Note: the PDK is modified. The flow below ran on ASAP7 with modified .lib files, in which the cells' delays, pin capacitances and power were randomly rescaled. The results are therefore not those of the original ASAP7. The other PDK files (.lef, .gds, wire RC) are unchanged.

$ cat config.mk
export PLATFORM = asap7
export DESIGN_NAME = up_stream_ctrl_flat
export DESIGN_NICKNAME = d
export VERILOG_FILES = /design/src/rtl/up_stream_ctrl_if.sv /design/src/rtl/up_stream_ctrl.sv /design/src/flat_wrapper.sv
export SDC_FILE = /design/constraint.sdc
export NUM_CORES = 1
export LEC_CHECK = 0
export BUFFER_PORTS_ARGS = -buffer_cell BUFx2_ASAP7_75t_R
export CORE_ASPECT_RATIO = 0.9
export CORE_MARGIN = 3
export CORE_UTILIZATION = 48
export CORNER = TC
export DETAILED_ROUTE_END_ITERATION = 7
export GPL_TIMING_DRIVEN = 1
export MAX_ROUTING_LAYER = M5
export PLACE_DENSITY = 0.86
export SLEW_MARGIN = 10
export SYNTH_ARGS = -nofsm -noshare
export SYNTH_HDL_FRONTEND = slang
export SYNTH_SLANG_ARGS = --single-unit
export TC_NLDM_LIB_FILES = /design/modified/asap7sc7p5t_AO_RVT_TT_nldm_211120.lib /design/modified/asap7sc7p5t_INVBUF_RVT_TT_nldm_220122.lib /design/modified/asap7sc7p5t_OA_RVT_TT_nldm_211120.lib /design/modified/asap7sc7p5t_SIMPLE_RVT_TT_nldm_211120.lib /design/modified/asap7sc7p5t_SEQ_RVT_TT_nldm_220123.lib
$ cat constraint.sdc
# times in ps, capacitances in fF
create_clock -name clk -period 350 [get_ports clk]
set_clock_uncertainty 15 [all_clocks]
set_input_delay 105 -clock clk [delete_from_list [all_inputs] [get_ports clk]]
set_output_delay 105 -clock clk [all_outputs]
set_load 2 [all_outputs]
$ cat src/rtl/up_stream_ctrl_if.sv
// Handshake bundle between the upsampling playback sequencer and its FIFO/DAC neighbours.
// master: the surrounding datapath/stimulus side; slave: the sequencer itself.
interface up_stream_ctrl_if #(
  parameter int CNT_WIDTH = 7
);
  logic                 start;
  logic                 stop;
  logic [CNT_WIDTH-1:0] fifo_count;
  logic                 fifo_empty;
  logic                 fifo_full;
  logic                 wr_en;
  logic                 rd_en;
  logic                 interp_ena;
  logic                 dac_mute;
  logic                 dac_sleep;
  logic [1:0]           state;
  logic                 busy;
  logic [7:0]           underrun_cnt;
  logic [7:0]           overflow_cnt;

  modport master (
    output start, stop, fifo_count, fifo_empty, fifo_full, wr_en,
    input  rd_en, interp_ena, dac_mute, dac_sleep, state, busy,
           underrun_cnt, overflow_cnt
  );

  modport slave (
    input  start, stop, fifo_count, fifo_empty, fifo_full, wr_en,
    output rd_en, interp_ena, dac_mute, dac_sleep, state, busy,
           underrun_cnt, overflow_cnt
  );
endinterface

$ cat src/rtl/up_stream_ctrl.sv
// Playback sequencer: prefills the FIFO, paces reads at one per 2^SAMPLE_RATE clocks,
// gates the interpolator, mutes the DAC on underrun and drains the FIFO on stop.
module up_stream_ctrl #(
  parameter int FIFO_DEPTH    = 64,
  parameter int CNT_WIDTH     = 7,
  parameter int SAMPLE_RATE   = 4,
  parameter int PREFILL_LEVEL = 32
) (
  input logic           clk,
  input logic           rst,
  up_stream_ctrl_if.slave bus
);

  typedef enum logic [1:0] {
    IDLE    = 2'd0,
    PREFILL = 2'd1,
    RUN     = 2'd2,
    DRAIN   = 2'd3
  } state_t;

  // Out-of-range prefill levels can never be satisfied, so PREFILL is never left.
  localparam bit PREFILL_LEGAL = (PREFILL_LEVEL >= 1) && (PREFILL_LEVEL <= FIFO_DEPTH);

  state_t                 st;
  state_t                 next_st;
  logic [SAMPLE_RATE-1:0] phase;
  logic                   slot;
  logic                   prefill_met;
  logic                   rd_req;
  logic                   underrun;

  assign slot        = (phase == '1);
  assign prefill_met = PREFILL_LEGAL &&
                       (32'(bus.fifo_count) >= 32'(PREFILL_LEVEL));
  assign bus.state   = st;

  always_comb begin
    next_st  = st;
    rd_req   = 1'b0;
    underrun = 1'b0;
    case (st)
      IDLE: begin
        if (bus.start && !bus.stop) next_st = PREFILL;
      end
      PREFILL: begin
        if (bus.stop)         next_st = IDLE;
        else if (prefill_met) next_st = RUN;
      end
      RUN: begin
        // The slot decision uses the pre-stop state, so a read still issues alongside stop.
        rd_req = slot && !bus.fifo_empty;
        if (bus.stop) begin
          next_st = DRAIN;
        end else if (slot && bus.fifo_empty) begin
          next_st  = PREFILL;
          underrun = 1'b1;
        end
      end
      DRAIN: begin
        rd_req = slot && !bus.fifo_empty;
        if (bus.stop || (slot && bus.fifo_empty)) next_st = IDLE;
      end
      default: next_st = IDLE;
    endcase
  end

  // Output registers are loaded from next_st so they change on the same edge as state.
  always_ff @(posedge clk or posedge rst) begin
    if (rst) begin
      st               <= IDLE;
      phase            <= '0;
      bus.rd_en        <= 1'b0;
      bus.interp_ena   <= 1'b0;
      bus.dac_mute     <= 1'b1;
      bus.dac_sleep    <= 1'b1;
      bus.busy         <= 1'b0;
      bus.underrun_cnt <= '0;
      bus.overflow_cnt <= '0;
    end else begin
      st             <= next_st;
      bus.rd_en      <= rd_req;
      bus.interp_ena <= (next_st == RUN) || (next_st == DRAIN);
      bus.dac_mute   <= !((next_st == RUN) || (next_st == DRAIN));
      bus.dac_sleep  <= (next_st == IDLE);
      bus.busy       <= (next_st != IDLE);

      if ((next_st != st) || !((st == RUN) || (st == DRAIN)))
        phase <= '0;
      else
        phase <= phase + 1'b1;

      if (underrun && (bus.underrun_cnt != 8'hFF))
        bus.underrun_cnt <= bus.underrun_cnt + 8'd1;

      if (bus.wr_en && bus.fifo_full && (bus.overflow_cnt != 8'hFF))
        bus.overflow_cnt <= bus.overflow_cnt + 8'd1;
    end
  end

endmodule

$ cat src/flat_wrapper.sv
// flat-port wrapper written by rule: the top's interface ports become plain ports
module up_stream_ctrl_flat 
#(
  parameter int FIFO_DEPTH    = 64,
  parameter int CNT_WIDTH     = 7,
  parameter int SAMPLE_RATE   = 4,
  parameter int PREFILL_LEVEL = 32
)
  (clk, rst, bus_start, bus_stop, bus_fifo_count, bus_fifo_empty, bus_fifo_full, bus_wr_en, bus_rd_en, bus_interp_ena, bus_dac_mute, bus_dac_sleep, bus_state, bus_busy, bus_underrun_cnt, bus_overflow_cnt);
  up_stream_ctrl_if #(.CNT_WIDTH(CNT_WIDTH)) bus_i ();
  input logic clk;
  input logic rst;
  input wire logic [$bits(bus_i.start)-1:0] bus_start;
  input wire logic [$bits(bus_i.stop)-1:0] bus_stop;
  input wire logic [$bits(bus_i.fifo_count)-1:0] bus_fifo_count;
  input wire logic [$bits(bus_i.fifo_empty)-1:0] bus_fifo_empty;
  input wire logic [$bits(bus_i.fifo_full)-1:0] bus_fifo_full;
  input wire logic [$bits(bus_i.wr_en)-1:0] bus_wr_en;
  output wire logic [$bits(bus_i.rd_en)-1:0] bus_rd_en;
  output wire logic [$bits(bus_i.interp_ena)-1:0] bus_interp_ena;
  output wire logic [$bits(bus_i.dac_mute)-1:0] bus_dac_mute;
  output wire logic [$bits(bus_i.dac_sleep)-1:0] bus_dac_sleep;
  output wire logic [$bits(bus_i.state)-1:0] bus_state;
  output wire logic [$bits(bus_i.busy)-1:0] bus_busy;
  output wire logic [$bits(bus_i.underrun_cnt)-1:0] bus_underrun_cnt;
  output wire logic [$bits(bus_i.overflow_cnt)-1:0] bus_overflow_cnt;
  assign bus_i.start = bus_start;
  assign bus_i.stop = bus_stop;
  assign bus_i.fifo_count = bus_fifo_count;
  assign bus_i.fifo_empty = bus_fifo_empty;
  assign bus_i.fifo_full = bus_fifo_full;
  assign bus_i.wr_en = bus_wr_en;
  assign bus_rd_en = bus_i.rd_en;
  assign bus_interp_ena = bus_i.interp_ena;
  assign bus_dac_mute = bus_i.dac_mute;
  assign bus_dac_sleep = bus_i.dac_sleep;
  assign bus_state = bus_i.state;
  assign bus_busy = bus_i.busy;
  assign bus_underrun_cnt = bus_i.underrun_cnt;
  assign bus_overflow_cnt = bus_i.overflow_cnt;
  up_stream_ctrl #(.FIFO_DEPTH(FIFO_DEPTH), .CNT_WIDTH(CNT_WIDTH), .SAMPLE_RATE(SAMPLE_RATE), .PREFILL_LEVEL(PREFILL_LEVEL)) u_core (.clk(clk), .rst(rst), .bus(bus_i));
endmodule
$ cat asap7_excerpts/config.mk
# From asap7/config.mk (excerpt)
# The design's config.mk overrides what is set with ?=.
export DONT_USE_CELLS          = *x1p*_ASAP7* *xp*_ASAP7*
export DONT_USE_CELLS          += SDF* ICG*
export PLACE_DENSITY ?= 0.60
export MIN_ROUTING_LAYER       ?= M2
export MIN_CLK_ROUTING_LAYER   ?= M4
export MAX_ROUTING_LAYER       ?= M7
$ cat asap7_excerpts/tech.lef
# From asap7/lef/asap7_tech_1x_201209.lef (excerpt)
LAYER M1
  TYPE ROUTING ;
  DIRECTION VERTICAL ;
  PITCH 0.036 ;
  WIDTH 0.018 ;
END M1
LAYER M2
  TYPE ROUTING ;
  DIRECTION HORIZONTAL ;
  WIDTH 0.018 ;
  PITCH 0.045 0.036 ;
END M2
LAYER M3
  TYPE ROUTING ;
  DIRECTION VERTICAL ;
  PITCH 0.036 ;
  WIDTH 0.018 ;
END M3
LAYER M4
  TYPE ROUTING ;
  DIRECTION HORIZONTAL ;
  PITCH 0.048 ;
  WIDTH 0.024 ;
END M4
LAYER M5
  TYPE ROUTING ;
  DIRECTION VERTICAL ;
  PITCH 0.048 ;
  WIDTH 0.024 ;
END M5
LAYER M6
  TYPE ROUTING ;
  DIRECTION HORIZONTAL ;
  PITCH 0.064 ;
  WIDTH 0.032 ;
END M6
LAYER M7
  TYPE ROUTING ;
  DIRECTION VERTICAL ;
  PITCH 0.064 ;
  WIDTH 0.032 ;
  TYPE ROUTING ;
  DIRECTION VERTICAL ;
END M7
# From asap7/lef/asap7sc7p5t_28_R_1x_220121a.lef (excerpt)
SITE asap7sc7p5t
  CLASS CORE ;
  SIZE 0.054 BY 0.270 ;
END asap7sc7p5t
$ cat asap7_excerpts/setRC.tcl
# From asap7/setRC.tcl (excerpt)
# Resistance in kohm and capacitance in fF, per um of wire. Final timing uses extracted values instead.
set_layer_rc -layer M2 -resistance 4.62311E-02 -capacitance 1.84542E-01
set_layer_rc -layer M3 -resistance 3.63251E-02 -capacitance 1.53955E-01
set_layer_rc -layer M4 -resistance 2.03083E-02 -capacitance 1.89434E-01
set_layer_rc -layer M5 -resistance 1.93005E-02 -capacitance 1.71593E-01
set_layer_rc -layer M6 -resistance 1.18619E-02 -capacitance 1.76146E-01
set_layer_rc -layer M7 -resistance 1.25311E-02 -capacitance 1.47030E-01
set_wire_rc -signal -resistance 3.23151E-02 -capacitance 1.73323E-01
set_wire_rc -clock -resistance 5.13971E-02 -capacitance 1.44549E-01
$ cat asap7_excerpts/modified/cells.lib
/* modified .lib (not the original values) */
/* An excerpt, not the whole library; the values are the modified ones that the flow read. It holds,
   for a selection of cell families, the type with the most total area after synthesis of the first
   run. Some cells of the worst setup path after synthesis of the first run are included. Some of
   that path's arcs have their delay table, with only the index points near the path's slews and
   loads. Of an arc's conditions, only those that set its delay on the path are kept. The other
   tables are samples, cut to their first index points. Units and nominal conditions, the same in
   each file, are given once. Everything else is left out. */
/* /design/modified/asap7sc7p5t_AO_RVT_TT_nldm_211120.lib (modified) */
library (asap7sc7p5t_AO_RVT_TT_nldm_211120) {
  delay_model : table_lookup;
  capacitive_load_unit (1,ff);
  leakage_power_unit : "1pW";
  time_unit : "1ps";
  voltage_unit : "1V";
  nom_voltage : 0.7;
  lu_table_template (delay_template_7x7_x1) {
    variable_1 : input_net_transition;
    variable_2 : total_output_net_capacitance;
  }
  cell (AO21x1_ASAP7_75t_R) {
    area : 0.08748;
    leakage_power () {
      value : 87.3598;
    }
    pin (Y) {
      direction : output;
      function : "(A1 * A2) + (B)";
      timing () {
        related_pin : "A1";
        timing_sense : positive_unate;
        timing_type : combinational;
        cell_rise (delay_template_7x7_x1) {
          index_1 ("5, 10");
          index_2 ("0.72, 1.44");
          values ( \
            "23.7282, 28.3854", \
            "25.3048, 29.9598" \
          );
        }
      }
    }
    pin (A1) {
      direction : input;
      capacitance : 0.600507;
      rise_capacitance : 0.600507;
      fall_capacitance : 0.591277;
    }
    pin (A2) {
      direction : input;
      capacitance : 0.615622;
      rise_capacitance : 0.615622;
      fall_capacitance : 0.615179;
    }
    pin (B) {
      direction : input;
      capacitance : 0.616396;
      rise_capacitance : 0.609671;
      fall_capacitance : 0.616396;
    }
  }
}
/* /design/modified/asap7sc7p5t_INVBUF_RVT_TT_nldm_220122.lib (modified) */
library (asap7sc7p5t_INVBUF_RVT_TT_nldm_211120) {
  lu_table_template (delay_template_7x7_x1) {
    variable_1 : input_net_transition;
    variable_2 : total_output_net_capacitance;
  }
  power_lut_template (power_template_7x7_x1) {
    variable_1 : input_transition_time;
    variable_2 : total_output_net_capacitance;
  }
  cell (BUFx2_ASAP7_75t_R) {
    area : 0.0729;
    leakage_power () {
      value : 135.062;
    }
    pin (Y) {
      direction : output;
      function : "A";
    }
    pin (A) {
      direction : input;
      capacitance : 0.801418;
      rise_capacitance : 0.801418;
      fall_capacitance : 0.801345;
    }
  }
  cell (BUFx3_ASAP7_75t_R) {
    area : 0.08748;
    pin (Y) {
      direction : output;
      function : "A";
      timing () {
        related_pin : "A";
        timing_sense : positive_unate;
        timing_type : combinational;
        cell_fall (delay_template_7x7_x1) {
          index_1 ("10, 20, 40");
          index_2 ("5.76, 11.52, 23.04");
          values ( \
            "18.9724, 24.177, 34.081", \
            "21.8188, 26.8914, 36.7862", \
            "26.846, 32.0699, 41.8715" \
          );
        }
      }
    }
    pin (A) {
      direction : input;
      capacitance : 0.944385;
      rise_capacitance : 0.944385;
      fall_capacitance : 0.944349;
    }
  }
  cell (INVx1_ASAP7_75t_R) {
    area : 0.04374;
    leakage_power () {
      value : 42.9734;
    }
    pin (Y) {
      direction : output;
      function : "!A";
      timing () {
        related_pin : "A";
        timing_sense : negative_unate;
        timing_type : combinational;
        cell_rise (delay_template_7x7_x1) {
          index_1 ("5, 10, 20");
          index_2 ("0.72, 1.44");
          values ( \
            "9.80815, 13.9746", \
            "12.3531, 16.4946", \
            "16.4623, 21.6814" \
          );
        }
      }
      internal_power () {
        related_pin : "A";
        rise_power (power_template_7x7_x1) {
          index_1 ("5, 10, 20");
          index_2 ("0.72, 1.44, 2.88");
          values ( \
            "0.109418, 0.112281, 0.114215", \
            "0.104613, 0.107314, 0.108141", \
            "0.102928, 0.104636, 0.10803" \
          );
        }
      }
    }
    pin (A) {
      direction : input;
      capacitance : 0.917493;
      rise_capacitance : 0.917493;
      fall_capacitance : 0.917078;
    }
  }
}
/* /design/modified/asap7sc7p5t_OA_RVT_TT_nldm_211120.lib (modified) */
library (asap7sc7p5t_OA_RVT_TT_nldm_211120) {
  lu_table_template (delay_template_7x7_x1) {
    variable_1 : input_net_transition;
    variable_2 : total_output_net_capacitance;
  }
  cell (OAI21x1_ASAP7_75t_R) {
    area : 0.11664;
    leakage_power () {
      value : 93.857;
    }
    pin (Y) {
      direction : output;
      function : "(!A1 * !A2) + (!B)";
      timing () {
        related_pin : "A1";
        timing_sense : negative_unate;
        timing_type : combinational;
        cell_rise (delay_template_7x7_x1) {
          index_1 ("5, 10");
          index_2 ("0.72, 1.44, 2.88");
          values ( \
            "8.67854, 11.0724, 15.8232", \
            "9.95282, 12.3707, 17.1515" \
          );
        }
      }
    }
    pin (A1) {
      direction : input;
      capacitance : 1.25701;
      rise_capacitance : 1.25701;
      fall_capacitance : 1.23967;
    }
    pin (A2) {
      direction : input;
      capacitance : 1.07632;
      rise_capacitance : 1.07632;
      fall_capacitance : 1.07624;
    }
    pin (B) {
      direction : input;
      capacitance : 1.41328;
      rise_capacitance : 1.41086;
      fall_capacitance : 1.41328;
    }
  }
}
/* /design/modified/asap7sc7p5t_SIMPLE_RVT_TT_nldm_211120.lib (modified) */
library (asap7sc7p5t_SIMPLE_RVT_TT_nldm_211120) {
  lu_table_template (delay_template_7x7_x1) {
    variable_1 : input_net_transition;
    variable_2 : total_output_net_capacitance;
  }
  power_lut_template (power_template_7x7_x1) {
    variable_1 : input_transition_time;
    variable_2 : total_output_net_capacitance;
  }
  cell (AND2x2_ASAP7_75t_R) {
    area : 0.08748;
    leakage_power () {
      value : 109.344;
    }
    pin (Y) {
      direction : output;
      function : "(A * B)";
      timing () {
        related_pin : "A";
        timing_sense : positive_unate;
        timing_type : combinational;
        cell_rise (delay_template_7x7_x1) {
          index_1 ("5, 10, 20");
          index_2 ("1.44, 2.88, 5.76");
          values ( \
            "21.9762, 26.0286, 33.0692", \
            "23.3461, 27.3862, 34.454", \
            "25.9569, 29.9901, 37.0399" \
          );
        }
      }
    }
    pin (A) {
      direction : input;
      capacitance : 0.565491;
      rise_capacitance : 0.565491;
      fall_capacitance : 0.550021;
    }
    pin (B) {
      direction : input;
      capacitance : 0.615797;
      rise_capacitance : 0.615449;
      fall_capacitance : 0.615797;
    }
  }
  cell (NAND2x1_ASAP7_75t_R) {
    area : 0.08748;
    leakage_power () {
      value : 58.3907;
    }
    pin (Y) {
      direction : output;
      function : "(!A) + (!B)";
      timing () {
        related_pin : "A";
        timing_sense : negative_unate;
        timing_type : combinational;
        cell_rise (delay_template_7x7_x1) {
          index_1 ("5, 10");
          index_2 ("0.72, 1.44");
          values ( \
            "9.96202, 12.8076", \
            "11.6088, 14.5478" \
          );
        }
      }
    }
    pin (A) {
      direction : input;
      capacitance : 1.02979;
      rise_capacitance : 1.02979;
      fall_capacitance : 0.99213;
    }
    pin (B) {
      direction : input;
      capacitance : 1.02994;
      rise_capacitance : 1.0284;
      fall_capacitance : 1.02994;
    }
  }
  cell (NOR2x1_ASAP7_75t_R) {
    area : 0.08748;
    leakage_power () {
      value : 46.7758;
    }
    pin (Y) {
      direction : output;
      function : "(!A * !B)";
      timing () {
        related_pin : "A";
        timing_sense : negative_unate;
        timing_type : combinational;
        cell_rise (delay_template_7x7_x1) {
          index_1 ("5, 10, 20");
          index_2 ("0.72, 1.44, 2.88");
          values ( \
            "8.26157, 10.759, 15.6791", \
            "9.60001, 12.1172, 17.0628", \
            "11.7251, 14.526, 19.4982" \
          );
        }
      }
    }
    pin (A) {
      direction : input;
      capacitance : 1.12152;
      rise_capacitance : 1.07939;
      fall_capacitance : 1.12152;
    }
    pin (B) {
      direction : input;
      capacitance : 1.13924;
      rise_capacitance : 1.13924;
      fall_capacitance : 1.13648;
    }
  }
  cell (OR3x1_ASAP7_75t_R) {
    area : 0.08748;
    leakage_power () {
      value : 45.4418;
    }
    pin (Y) {
      direction : output;
      function : "(A) + (B) + (C)";
      internal_power () {
        related_pin : "C";
        rise_power (power_template_7x7_x1) {
          index_1 ("5, 10");
          index_2 ("0.72, 1.44, 2.88");
          values ( \
            "0.0743808, 0.0774928, 0.0801778", \
            "0.0716383, 0.0746925, 0.0778647" \
          );
        }
      }
    }
    pin (A) {
      direction : input;
      capacitance : 0.68615;
      rise_capacitance : 0.68615;
      fall_capacitance : 0.683718;
    }
    pin (B) {
      direction : input;
      capacitance : 0.641552;
      rise_capacitance : 0.628422;
      fall_capacitance : 0.641552;
    }
    pin (C) {
      direction : input;
      capacitance : 0.641884;
      rise_capacitance : 0.627529;
      fall_capacitance : 0.641884;
    }
  }
  cell (OR4x2_ASAP7_75t_R) {
    area : 0.11664;
    pin (Y) {
      direction : output;
      function : "(A) + (B) + (C) + (D)";
      timing () {
        related_pin : "A";
        timing_sense : positive_unate;
        timing_type : combinational;
        cell_fall (delay_template_7x7_x1) {
          index_1 ("40, 80, 160");
          index_2 ("2.88, 5.76");
          values ( \
            "59.3457, 67.4629", \
            "71.2287, 79.3635", \
            "88.5452, 96.8948" \
          );
        }
      }
    }
    pin (A) {
      direction : input;
      capacitance : 0.689332;
      rise_capacitance : 0.689332;
      fall_capacitance : 0.688155;
    }
    pin (B) {
      direction : input;
      capacitance : 0.639829;
      rise_capacitance : 0.626235;
      fall_capacitance : 0.639829;
    }
    pin (C) {
      direction : input;
      capacitance : 0.636056;
      rise_capacitance : 0.622856;
      fall_capacitance : 0.636056;
    }
    pin (D) {
      direction : input;
      capacitance : 0.656256;
      rise_capacitance : 0.641985;
      fall_capacitance : 0.656256;
    }
  }
  cell (TIEHIx1_ASAP7_75t_R) {
    area : 0.04374;
    leakage_power () {
      value : 0.517331;
    }
    pin (H) {
      direction : output;
      function : "1";
    }
  }
  cell (XNOR2x1_ASAP7_75t_R) {
    area : 0.17496;
    pin (Y) {
      direction : output;
      function : "(A * B) + (!A * !B)";
      timing () {
        related_pin : "B";
        timing_sense : negative_unate;
        timing_type : combinational;
        when : "!A";
        cell_rise (delay_template_7x7_x1) {
          index_1 ("20, 40");
          index_2 ("0.72, 1.44, 2.88");
          values ( \
            "12.8553, 15.7308, 20.9697", \
            "16.142, 19.5572, 25.6014" \
          );
        }
      }
    }
    pin (A) {
      direction : input;
      capacitance : 2.29454;
      rise_capacitance : 2.2444;
      fall_capacitance : 2.29454;
    }
    pin (B) {
      direction : input;
      capacitance : 2.28969;
      rise_capacitance : 2.27321;
      fall_capacitance : 2.28969;
    }
  }
  cell (XNOR2x2_ASAP7_75t_R) {
    area : 0.16038;
    leakage_power () {
      value : 134.826;
    }
    pin (Y) {
      direction : output;
      function : "(A * B) + (!A * !B)";
    }
    pin (A) {
      direction : input;
      capacitance : 1.46871;
      rise_capacitance : 1.46227;
      fall_capacitance : 1.46871;
    }
    pin (B) {
      direction : input;
      capacitance : 1.41993;
      rise_capacitance : 1.41993;
      fall_capacitance : 1.26201;
    }
  }
}
/* /design/modified/asap7sc7p5t_SEQ_RVT_TT_nldm_220123.lib (modified) */
library (asap7sc7p5t_SEQ_RVT_TT_nldm_220123) {
  lu_table_template (delay_template_7x7) {
    variable_1 : input_net_transition;
    variable_2 : total_output_net_capacitance;
  }
  power_lut_template (passive_power_template_7x1) {
    variable_1 : input_transition_time;
  }
  cell (DFFASRHQNx1_ASAP7_75t_R) {
    area : 0.37908;
    leakage_power () {
      value : 181.79;
    }
    pin (QN) {
      direction : output;
      function : "IQN";
      timing () {
        related_pin : "CLK";
        timing_sense : non_unate;
        timing_type : rising_edge;
        cell_fall (delay_template_7x7) {
          index_1 ("5, 10");
          index_2 ("2.88, 5.76");
          values ( \
            "85.3644, 102.42", \
            "87.5607, 104.616" \
          );
        }
      }
    }
    pin (CLK) {
      direction : input;
      capacitance : 0.59714;
      rise_capacitance : 0.59714;
      fall_capacitance : 0.594814;
      internal_power () {
        when : "(!D * !RESETN * !SETN * !QN)";
        rise_power (passive_power_template_7x1) {
          index_1 ("5, 10, 20");
          values ( \
            "0.261674, 0.258826, 0.254043" \
          );
        }
      }
    }
    pin (D) {
      direction : input;
      capacitance : 0.724566;
      rise_capacitance : 0.724566;
      fall_capacitance : 0.720794;
    }
    pin (RESETN) {
      direction : input;
      capacitance : 0.954329;
      rise_capacitance : 0.954329;
      fall_capacitance : 0.951148;
    }
    pin (SETN) {
      direction : input;
      capacitance : 1.39249;
      rise_capacitance : 1.38964;
      fall_capacitance : 1.39249;
    }
    ff (IQN,IQNN) {
      clear : "!SETN";
      clocked_on : "CLK";
      next_state : "!D";
      preset : "!RESETN";
    }
  }
}
(results with the modified .lib)
Word-level counts from Yosys, hierarchy flattened:

Cells that the tools add are included.

* $add $sub $neg: 3
* magnitude comparators: 1
* eq/ne operators: 9
* mux-type cells: 12
* reductions and logical operators: 18

Operator list (count)
* 8-bit by 1-bit adder with 8-bit output, second input constant: 2
* 8-bit != test, second input constant: 2
* 2-bit 2-to-1 mux: 6
* 2-bit == test, second input constant: 4
* 2-bit one-hot mux with 4 select lines: 1
* 7-bit by 6-bit >= comparator with 1-bit output, second input constant: 1
* 1-bit logical AND: 6
* 4-bit by 1-bit adder with 4-bit output, second input constant: 1
* 4-bit == test, second input constant: 1
* 1-bit logical NOT: 4
* 2-bit logical NOT: 2
* 1-bit logical OR: 4
* 1-bit 2-to-1 mux: 4
* 4-bit 2-to-1 mux: 1
* 2-bit by 1-bit == test with 1-bit output, second input constant: 1
* 2-bit != test: 1
* 2-bit nonzero test: 1
* 2-bit OR reduction: 1

* bits in registers: 27
* input bits: 14
* output and inout port bits: 23
* word-level logic and storage cells: 52

Depth between registers and ports, before layout:

Gate-level depths: netlist of the first run.

* depth after elaboration: 8
* gate-level depth with buffers: 5
* mapped depth without buffers: 4

Worst setup path before layout of the first run:

Ideal clock, no wire load.

* path type: reg2reg
* from: register u_core.phase[0]
* to: register u_core.bus.underrun_cnt[3] (netlist name)
* setup time: 35.6 ps
* data arrival time: 318.0 ps
* data required time: 299.4 ps
* slack: -18.6 ps
* cell stages (with the launch flop): 6
* path buffers: 1
* period minus slack after synthesis: 368.6 ps
* cell sequence: DFFASRHQNx1 -> OR4x2 -> OR5x1 -> BUFx3 -> OR5x1 -> XNOR2x1

* longest elaborated chain between the ends: 6

Ends and longest elaborated chain
* from (decl): line up_stream_ctrl.sv:26 `logic [SAMPLE_RATE-1:0] phase;`
* from (signal assigned): line up_stream_ctrl.sv:90 `phase <= phase + 1'b1;`
* 4-bit == test: line up_stream_ctrl.sv:32 `assign slot = (phase == '1);`
* 1-bit logical AND: line up_stream_ctrl.sv:54 `end else if (slot && bus.fifo_empty) begin`
* 1-bit 2-to-1 mux: line up_stream_ctrl.sv:54
* 1-bit 2-to-1 mux: line up_stream_ctrl.sv:52 `if (bus.stop) begin`
* 1-bit 2-to-1 mux: line up_stream_ctrl.sv:41 `case (st)`
* 1-bit logical AND: line up_stream_ctrl.sv:92 `if (underrun && (bus.underrun_cnt != 8'hFF))`

Every way passes these cells.
A chain may end at the register's enable or synchronous reset.

Worst setup path after layout of the first run:

* from: register u_core.phase[2]
* to: register u_core.bus.underrun_cnt[5] (netlist name)

* longest elaborated chain between the ends: 6

Ends and longest elaborated chain (line)
* 4-bit == test: up_stream_ctrl.sv:32
* 1-bit logical AND: up_stream_ctrl.sv:54
* 1-bit 2-to-1 mux: up_stream_ctrl.sv:54
* 1-bit 2-to-1 mux: up_stream_ctrl.sv:52
* 1-bit 2-to-1 mux: up_stream_ctrl.sv:41
* 1-bit logical AND: up_stream_ctrl.sv:92

Every way passes these cells.

Cells and area after synthesis of the first run, for the excerpt's cell types:

Instances and area
* DFFASRHQNx1: count 26, total area 9.856 sq um
* INVx1: count 25, total area 1.094 sq um
* OR3x1: count 11, total area 0.962 sq um
* XNOR2x2: count 5, total area 0.802 sq um
* AND2x2: count 7, total area 0.612 sq um
* OAI21x1: count 5, total area 0.583 sq um
* OR4x2: count 5, total area 0.583 sq um
* NAND2x1: count 6, total area 0.525 sq um
* NOR2x1: count 6, total area 0.525 sq um
* XNOR2x1: count 3, total area 0.525 sq um
* AO21x1: count 2, total area 0.175 sq um
* BUFx2: count 2, total area 0.146 sq um
* BUFx3: count 1, total area 0.087 sq um
* TIEHIx1: count 1, total area 0.044 sq um
* types not in the excerpt (9): count 24, total area 2.610 sq um
* total: count 129, total area 19.129 sq um

Worst setup path after synthesis of the first run, arc by arc:

Ideal clock, no wire load.

* path type: reg2reg
* launch clock arrival: 0.0 ps

Arcs
* DFFASRHQNx1: timing arc CLK->QN, edges rise->fall, input slew 0.0 ps, load 4.69 fF, arc delay 93.9 ps, arrival at the output 93.9 ps
* OR4x2: timing arc A->Y, edges fall->fall, input slew 63.1 ps, load 3.64 fF, arc delay 68.3 ps, arrival at the output 162.2 ps
* OR5x1: timing arc E->Y, edges fall->fall, input slew 28.6 ps, load 0.94 fF, arc delay 56.3 ps, arrival at the output 218.6 ps
* BUFx3: timing arc A->Y, edges fall->fall, input slew 20.4 ps, load 6.71 fF, arc delay 22.8 ps, arrival at the output 241.3 ps
* OR5x1: timing arc E->Y, edges fall->fall, input slew 15.3 ps, load 2.29 fF, arc delay 62.0 ps, arrival at the output 303.3 ps
* XNOR2x1: timing arc B->Y, edges fall->rise, input slew 31.0 ps, load 0.72 fF, arc delay 14.7 ps, arrival at the output 318.0 ps

* data arrival time: 318.0 ps
* data required time: 299.4 ps
* slack: -18.6 ps

(results with the modified .lib)
==> flow_summary.yaml, run 1 <==
detailed_routing:
  dr_wl_m3_um: 200
  wirelength_um: 403
  vias: 1342
  drt_iter0_drc: 18
  routedWlPerCell_um: 1.686
  viasPerCell: 5.615
  ant_nets: 0
  firstDrtPassIters: 2
  drc: 0
  m2_length_um: 153
  dr_wl_m4_um: 39
pwr:
  combPwrFrac_pct: 46.8
  switching_share_pct: 43.02
  intPower_uw: 176.4
  power_density_mw_per_mm2: 12470
  p_total_uw: 309.6
  leakage_uw: 0.01232
  netSwitchingPower_uw: 133.2
  power_frac_seq_pct: 40.9
  max-vdd-ir-drop_mv: 3.882
  clkPwrFrac_pct: 12.3
placed_design:
  port-buffer-count: 31
  dp_hpwl_um: 342.8
  dp_slack_ps: 6.697
  place_congestion: 0.5376
  post_dp_cell_area_um2: 24.60
final_layout:
  nNetsFinal: 213
  final_cell_mix: "BUFx2 (34), DFFASRHQNx1 (26), TIEHIx1 (26)"
  drive_above_1_share_pct: 37.56
  fillers: 212
  antennaDiodeCount: 0
  fin_area_um2: 24.83
  area_delta_synth_final_pct: 29.80
  final_core_util_pct: 66.47
  layout_commonest_cell: "BUFx2"
clock_network:
  cts_buffers: 3
  cts_hold_buffers: 0
  cts_tree: "built"
  cts.clk_slew.worst_paths_ps: 38
  ctsHtreeMaxLevel: 1
  clock_tree.root_cell: "BUFx2"
  cts_resized: 0
  clkLatencyLatePin_ps: 42
  cts_sinks: 26
  cts.path.max_buffers: 2
  cts_setup_buffers: 0
logic_synthesis:
  yosys.area.top_type: "DFFASRHQNx1"
  ys_top_cells_by_area: "DFFASRHQNx1 (52%), INVx1 (5.7%), OR3x1 (5.0%), XNOR2x2 (4.2%), AND2x2 (3.2%)"
  synthCells: 129
  synth_cell_type_count: 23
  syn_avg_cell_area_um2: 0.1483
  synth_warnings: 1
  syn_area_um2: 19.13
  ys_seq_area_share_pct: 51.52
  synth_top_area_share_pct: 51.52
  ys_seq_elements: 26
critical_path:
  critPathArrivalTime_ps: 345
  path_max_fanout: 9
  r2r_cells: 5
  startpoint_type: "flop"
  crit_path_end: "u_core.bus.underrun_cnt[5]"
  regToRegStartpoint: "u_core.phase[2]"
  end_kind: "flop"
  r2r-end: "u_core.bus.underrun_cnt[5]"
  criticalPathCategory: "flop to flop"
  critPathLaunch: "u_core.phase[2]"
  reg2reg_slack_ps: 9
  critPathRequiredTime_ps: 354
sta:
  hold_violations: 0
  setup_ws_ps: 8.909
  slew_headroom_pct: 65.50
  finalCriticalPeriod_ps: 341.1
  timing.hold.ws_ps: 52.49
  rsz0062_at_grt: "false"
  tightestPinTransition_ps: 110.4
  setup_violations: 0
  fmax_mhz: 2932
  timing.final.crit_share_pct: 97.45
  slew_violations: 0
floorplan:
  die_y_um: 11.99
  dieArea_um2: 151.7
  rows: 21
  io_pins: 37
  initial_utilization_pct: 51.21
  core_area_um2: 37.35
  die_w_um: 12.65
worst_hold_path:
  min_path_type: "primary input to async pin"
flow_run:
  cap_viol_max_count: 0
status:
  outcome: "complete, no violations"
global_route:
  track_usage_pct: 4.209
  grt_pass1_vias: 1275
  grt_max_degree: 15
  grt_pass1_wl_um: 654
  grt_overflow: 0
## layout make-up
class / instances / area [um2] / area share (%)
tie cells: 26 / 1.137 / 4.580
flip-flops and latches: 26 / 9.856 / 39.69
well taps: 42 / 1.225 / 4.932
repair buffers: 43 / 3.368 / 13.56
clock buffers: 3 / 0.2187 / 0.8808
inverters: 26 / 1.196 / 4.815
multi-input cells: 73 / 7.829 / 31.53
## state kept, by name (all words and copies together), names as in the netlist
register,cells
u_core.bus.state,1
u_core.bus.interp_ena,1
u_core.bus.rd_en,1
u_core.phase,4
u_core.bus.busy,1
u_core.bus.dac_mute,1
u_core.bus.underrun_cnt,8
u_core.bus.overflow_cnt,8
u_core.bus.dac_sleep,1
## critical path, stage by stage (launching register included)
cell	delay [ps]
DFFASRHQNx1	92
OR4x2	58
OR5x1	61
BUFx6f	21
OR4x2	53
XNOR2x1	14
## how the worst min path moves through the flow
stage               slack [ps]                          to                       start
finish                      52  u_core.bus.underrun_cnt[3]                         rst
global route                53  u_core.bus.underrun_cnt[3]                         rst
CTS                         52  u_core.bus.underrun_cnt[3]                         rst
detailed placement          62  u_core.bus.underrun_cnt[7]  u_core.bus.underrun_cnt[7]
global placement            61  u_core.bus.underrun_cnt[7]  u_core.bus.underrun_cnt[7]
floorplan                   58  u_core.bus.underrun_cnt[7]  u_core.bus.underrun_cnt[7]
## power by group through the flow
stage | Clock [uW] | Sequential (uW) | Combinational, uW
6_report | 38.0 | 127 | 145
5_1_grt | 40.4 | 128 | 154
4_1_cts | 38.8 | 126 | 147
3_5_place_dp | 0 | 129 | 147
3_3_place_gp | 0 | 128 | 144
2_1_floorplan | 0 | 134 | 90.3
## through the flow
stage,cells,setup TNS (ps)
6_report,239,0
5_1_grt,239,0
4_1_cts,239,0
3_5_place_dp,236,0
3_3_place_gp,236,0
2_1_floorplan,154,-31.93
## cell families (layout without fill, tap and decap cells)
group	Yosys count	count (layout)	share of synthesized area, %
buffers and inverters	29	72	7.317
DFF	26	26	51.52
and+or+nand+nor	49	49	24.70
AOI/OAI and AO/OA	15	15	8.460
xor gates and xnor gates	9	9	7.774
other	1	26	0.2287
## synth_stat cells, drive strengths merged
| library cell | instances |
|---|---|
| AOI21 | 1 |
| XOR2 | 1 |
| OAI21 | 5 |
| AND3 | 4 |
| NOR3 | 2 |
| OR3 | 11 |
| NAND2 | 6 |
| AND2 | 7 |
| OA211 | 2 |
| AO21 | 2 |
| XNOR2 | 8 |
| OR5 | 2 |
| OR4 | 11 |
| TIEHI | 1 |
| NOR2 | 6 |
| BUF | 3 |
| DFFASRHQN | 26 |
| INV | 26 |
| OA21 | 5 |
## per-layer routing
metal  vias to the layer above  GRT usage (%)  part of all wire, %
M6                           0              -                    0
M2                         742          6.836                   38
M3                          60          6.461                   50
M5                           0         0.9363                  2.2
M1                         525              -                    -
M7                           -              -                    0
M4                          15          1.438                  9.7
Note: power is estimated with default switching activity, not from simulation.
==> inputs of run 2 (changes only) <==
--- a/config.mk
+++ b/config.mk
@@ -14,6 +14,7 @@
 export GPL_TIMING_DRIVEN = 1
 export MAX_ROUTING_LAYER = M5
 export PLACE_DENSITY = 0.86
+export RECOVER_POWER = 25
 export SLEW_MARGIN = 10
 export SYNTH_ARGS = -nofsm -noshare
 export SYNTH_HDL_FRONTEND = slang
(results with the modified .lib)
==> run 2 against run 1 <==
Compared with the run above: fmax is the same; sequential share of layout area is essentially flat; critical endpoint unchanged; non-clock buffer count is the same; critical path type unchanged; highest routed layer unchanged; wire length is the same; register-to-register slack is essentially flat.
==> flow_summary.yaml, run 2 (same netlist as run 1, synthesis figures left out) <==
status:
  outcome: "complete, no violations"
clock_network:
  clock_tree.root_cell: "BUFx2"
  ctsHtreeMaxLevel: 1
  clkLatencyLatePin_ps: 42
  cts_tree: "built"
  cts.path.max_buffers: 2
  cts_sinks: 26
  cts.clk_slew.worst_paths_ps: 38
  cts_hold_buffers: 0
  cts_buffers: 3
detailed_routing:
  routedWlPerCell_um: 1.686
  drt_iter0_drc: 18
  ant_nets: 0
  wirelength_um: 403
  dr_wl_m4_um: 39
  firstDrtPassIters: 2
  dr_wl_m3_um: 200
  vias: 1342
  m2_length_um: 153
  drc: 0
  viasPerCell: 5.615
critical_path:
  criticalPathCategory: "flop to flop"
  regToRegStartpoint: "u_core.phase[2]"
  path_cells: "OR4x2 -> OR5x1 -> BUFx6f -> OR4x2 -> XNOR2x1"
  slowest_delay_ps: 92
  path_max_fanout: 9
  startpoint_type: "flop"
  critPathRequiredTime_ps: 354
  critPathLaunch: "u_core.phase[2]"
  end_kind: "flop"
  critPathArrivalTime_ps: 345
  critPathBufInv: 1
  r2r_cells: 5
  crit_family: "simple AND/OR/NAND/NOR gates"
  slowest_stage: "DFFASRHQNx1"
  crit_path_frequent_cell: "OR4x2"
  cp_num_cells: 5
placed_design:
  place_congestion: 0.5376
  dp_slack_ps: 6.697
  dp_hpwl_um: 342.8
  port-buffer-count: 31
sta:
  fmax_mhz: 2932
  setup_ws_ps: 8.909
  timing.final.crit_share_pct: 97.45
  hold_violations: 0
  timing.hold.ws_ps: 59.05
  tightestPinTransition_ps: 213.9
  finalCriticalPeriod_ps: 341.1
  slew_violations: 0
  setup_violations: 0
  rsz0062_at_grt: "false"
  slew_headroom_pct: 33.16
final_layout:
  antennaDiodeCount: 0
  final_core_util_pct: 66.39
  regArea_um2: 9.856
  area_delta_synth_final_pct: 29.65
  nNetsFinal: 213
  drive_above_1_share_pct: 37.06
  final_cell_mix: "BUFx2 (35), DFFASRHQNx1 (26), TIEHIx1 (26)"
  fillers: 213
  reg.largest.list: "u_core.bus.overflow_cnt: 8 flops, u_core.bus.underrun_cnt: 8 flops, u_core.phase: 4 flops"
  layout_commonest_cell: "BUFx2"
  multi_input_comb_area_um2: 7.829
pwr:
  max-vdd-ir-drop_mv: 3.880
  leakage_uw: 0.01227
  p_total_uw: 309.5
  power_density_mw_per_mm2: 12480
global_route:
  grt_overflow: 0
  grt_pass1_vias: 1275
  grt_pass1_wl_um: 654
  grt_max_degree: 15
  track_usage_pct: 4.209
worst_hold_path:
  min_path_cells: 1
  min_path_type: "flop to flop"
  worstHoldStart: "u_core.bus.underrun_cnt[7]"
floorplan:
  io_pins: 37
  die_w_um: 12.65
  initial_utilization_pct: 51.21
  core_area_um2: 37.35
  dieArea_um2: 151.7
  die_y_um: 11.99
  rows: 21
flow_run:
  cap_viol_max_count: 0
[run 2: cell types whose count changed in the layout (fill, tap and decap cells not counted)]
cell | previous run | this run
INVx1 | 23 | 24
INVx2 | 2 | 1
BUFx3 | 11 | 10
BUFx2 | 34 | 35
[run 2: per-stage QoR]
stage	cell area, um2	cells	setup TNS, ps
final	24.80	239	0
after global routing	24.80	239	0
after CTS	24.82	239	0
after detailed placement	24.60	236	0
after global placement	24.60	236	0
after floorplan	20.22	154	-31.93
[run 2: area by class of cell]
| cell class | instances | share of cell area [%] |
|---|---|---|
| repair buffers | 43 | 13.52 |
| clock buffers | 3 | 0.8818 |
| flip-flops and latches | 26 | 39.74 |
| inverters | 26 | 4.762 |
| tie cells | 26 | 4.586 |
| well taps | 42 | 4.938 |
| multi-input cells | 73 | 31.57 |
[run 2: final timing paths]
check	to	slack [ps]
max	u_core.bus.underrun_cnt[5]	9
min	u_core.bus.underrun_cnt[7]	59
max reg2reg	u_core.bus.underrun_cnt[5]	9
min reg2reg	u_core.bus.underrun_cnt[7]	59
max in group asynchronous	u_core.bus.rd_en	132
min in group asynchronous	u_core.bus.underrun_cnt[3]	80
[run 2: timing repair]
action,4_1_cts,5_1_grt
setup endpoints to repair,0,3
endpoints found under the hold margin,0,0
resized for setup,0,1
setup buffers,0,0
[run 2: metal layers]
layer	GRT usage [%]	up-vias	share of wire (%)
M4	1.438	15	9.7
M5	0.9363	0	2.2
M6	-	0	0
M7	-	-	0
M2	6.836	742	38
M3	6.461	60	50
M1	-	525	-
[run 2: report_power, final]
part / switching (uW) / total [uW] / internal, uW
combinational: 80.2 / 145 / 64.6
sequential: 23.5 / 127 / 103
clock: 29.5 / 38.0 / 8.55
==> inputs of run 3 (changes only) <==
--- a/config.mk
+++ b/config.mk
@@ -6,7 +6,6 @@
 export NUM_CORES = 1
 export LEC_CHECK = 0
 export BUFFER_PORTS_ARGS = -buffer_cell BUFx2_ASAP7_75t_R
-export CORE_ASPECT_RATIO = 0.9
 export CORE_MARGIN = 3
 export CORE_UTILIZATION = 48
 export CORNER = TC
(results with the modified .lib)
==> run 3 against run 2 <==
Compared with the run above: wire length fell by 2.7%; cell count rose by 0.84%; first-iteration DRC count rose by 130%; sequential power barely moved; die area barely moved; worst setup slack barely moved; critical path type is now flop to output port; largest cell class unchanged.
==> flow_summary.yaml, run 3 (same netlist as run 1, synthesis figures left out) <==
critical_path:
  crit_family: "flip-flops"
  startpoint_type: "flop"
  critPathArrivalTime_ps: 221
  criticalPathCategory: "flop to output port"
  critPathBufInv: 3
  end_kind: "output port"
  slowest_stage: "DFFASRHQNx1"
  path_cells: "BUFx3 -> INVx1 -> BUFx2"
  path_max_fanout: 6
  critPathRequiredTime_ps: 230
  slowest_delay_ps: 91
pwr:
  p_total_uw: 307.8
  power_density_mw_per_mm2: 12390
  leakage_uw: 0.01224
  max-vdd-ir-drop_mv: 3.715
detailed_routing:
  ant_nets: 0
  vias: 1322
  viasPerCell: 5.485
  drt_iter0_drc: 41
  drc: 0
  routedWlPerCell_um: 1.627
  wirelength_um: 392
  firstDrtPassIters: 2
global_route:
  grt_max_degree: 15
  grt_pass1_vias: 1291
  grt_overflow: 0
  track_usage_pct: 4.120
  grt_pass1_wl_um: 619
placed_design:
  place_congestion: 0.5289
  dp_cells: 238
  port-buffer-count: 31
  dp_slack_ps: 7.866
  post_dp_cell_area_um2: 24.65
  dp_hpwl_um: 341.7
worst_hold_path:
  min_path_type: "flop to flop"
clock_network:
  cts_hold_buffers: 0
  ctsHtreeMaxLevel: 1
  cts.path.max_buffers: 2
  cts_resized: 0
  cts_setup_buffers: 0
  cts_tree: "built"
  cts.clk_slew.worst_paths_ps: 37
  clkLatencyLatePin_ps: 42
  cts_sinks: 26
  clock_tree.root_cell: "BUFx2"
  cts_buffers: 3
flow_run:
  cap_viol_max_count: 0
sta:
  setup_ws_ps: 8.943
  hold_violations: 0
  slew_headroom_pct: 37.29
  tightestPinTransition_ps: 200.7
  rsz0062_at_grt: "false"
  setup_violations: 0
  timing.final.crit_share_pct: 97.44
  finalCriticalPeriod_ps: 341.1
  slew_violations: 0
  fmax_mhz: 2932
floorplan:
  die_y_um: 12.31
  die_w_um: 12.31
  core_area_um2: 37.21
  io_pins: 37
  dieArea_um2: 151.6
  rows: 22
  initial_utilization_pct: 51.41
final_layout:
  layout.cells.non_filler: 241
  fillers: 194
  layout_commonest_cell: "BUFx2"
  antennaDiodeCount: 0
  reg.largest.list: "u_core.bus.overflow_cnt: 8 flops, u_core.bus.underrun_cnt: 8 flops, u_core.phase: 4 flops"
  area_delta_synth_final_pct: 29.88
  fin_area_um2: 24.84
  final_cell_mix: "BUFx2 (35), DFFASRHQNx1 (26), TIEHIx1 (26)"
  drive_above_1_share_pct: 36.55
  nNetsFinal: 213
status:
  outcome: "complete, no violations"
-- run 3: cell types whose count changed in the layout (fill, tap and decap cells not counted) --
cell and delta:
INVx2 -1, INVx1 +1
-- run 3: area by class of cell --
cell class	instances	area, um2	share of cell area, %
tie cells	26	1.137	4.577
well taps	44	1.283	5.164
inverters	26	1.166	4.695
clock buffers	3	0.2187	0.8803
multi-input cells	73	7.829	31.51
repair buffers	43	3.353	13.50
flip-flops and latches	26	9.856	39.67
-- run 3: worst paths after layout --
| path | start | end | slack, ps | cells after the start |
|---|---|---|---|---|
| hold / removal | u_core.bus.underrun_cnt[7] | u_core.bus.underrun_cnt[7] | 58 | 1 |
| hold reg to reg | u_core.bus.underrun_cnt[7] | u_core.bus.underrun_cnt[7] | 58 | 1 |
| setup reg to reg | u_core.phase[2] | u_core.bus.underrun_cnt[2] | 12 | 5 |
| max in group asynchronous | rst | u_core.bus.overflow_cnt[4] | 137 | 3 |
| min in group asynchronous | rst | u_core.bus.underrun_cnt[3] | 76 | 2 |
| setup / recovery | u_core.bus.interp_ena | bus_state[1] | 9 | 3 |
-- run 3: routing by layer --
metal	up-vias	part of all wire, %	GRT usage [%]	routed length, um
M4	20	12	1.709	47
M6	0	0	-	0
M2	711	33	5.780	129
M3	67	52	6.816	203
M7	-	0	-	0
M5	0	3.1	1.043	12
M1	524	-	-	-
-- run 3: through the flow --
stage	utilization (%)	hold WS (ps)	setup TNS [ps]
CTS	66.85	51.36	0
global placement	66.26	60.89	0
finish	66.77	58.12	0
floorplan	-	58.48	-31.93
detailed placement	66.26	61.16	0
global route	66.77	59.61	0
-- run 3: power breakdown --
group          total [uW]  internal (uW)  switching [uW]
combinational         144           64.5            79.7
sequential            126            103            22.7
clock                37.6           8.55            29.1
total                 308            176             132
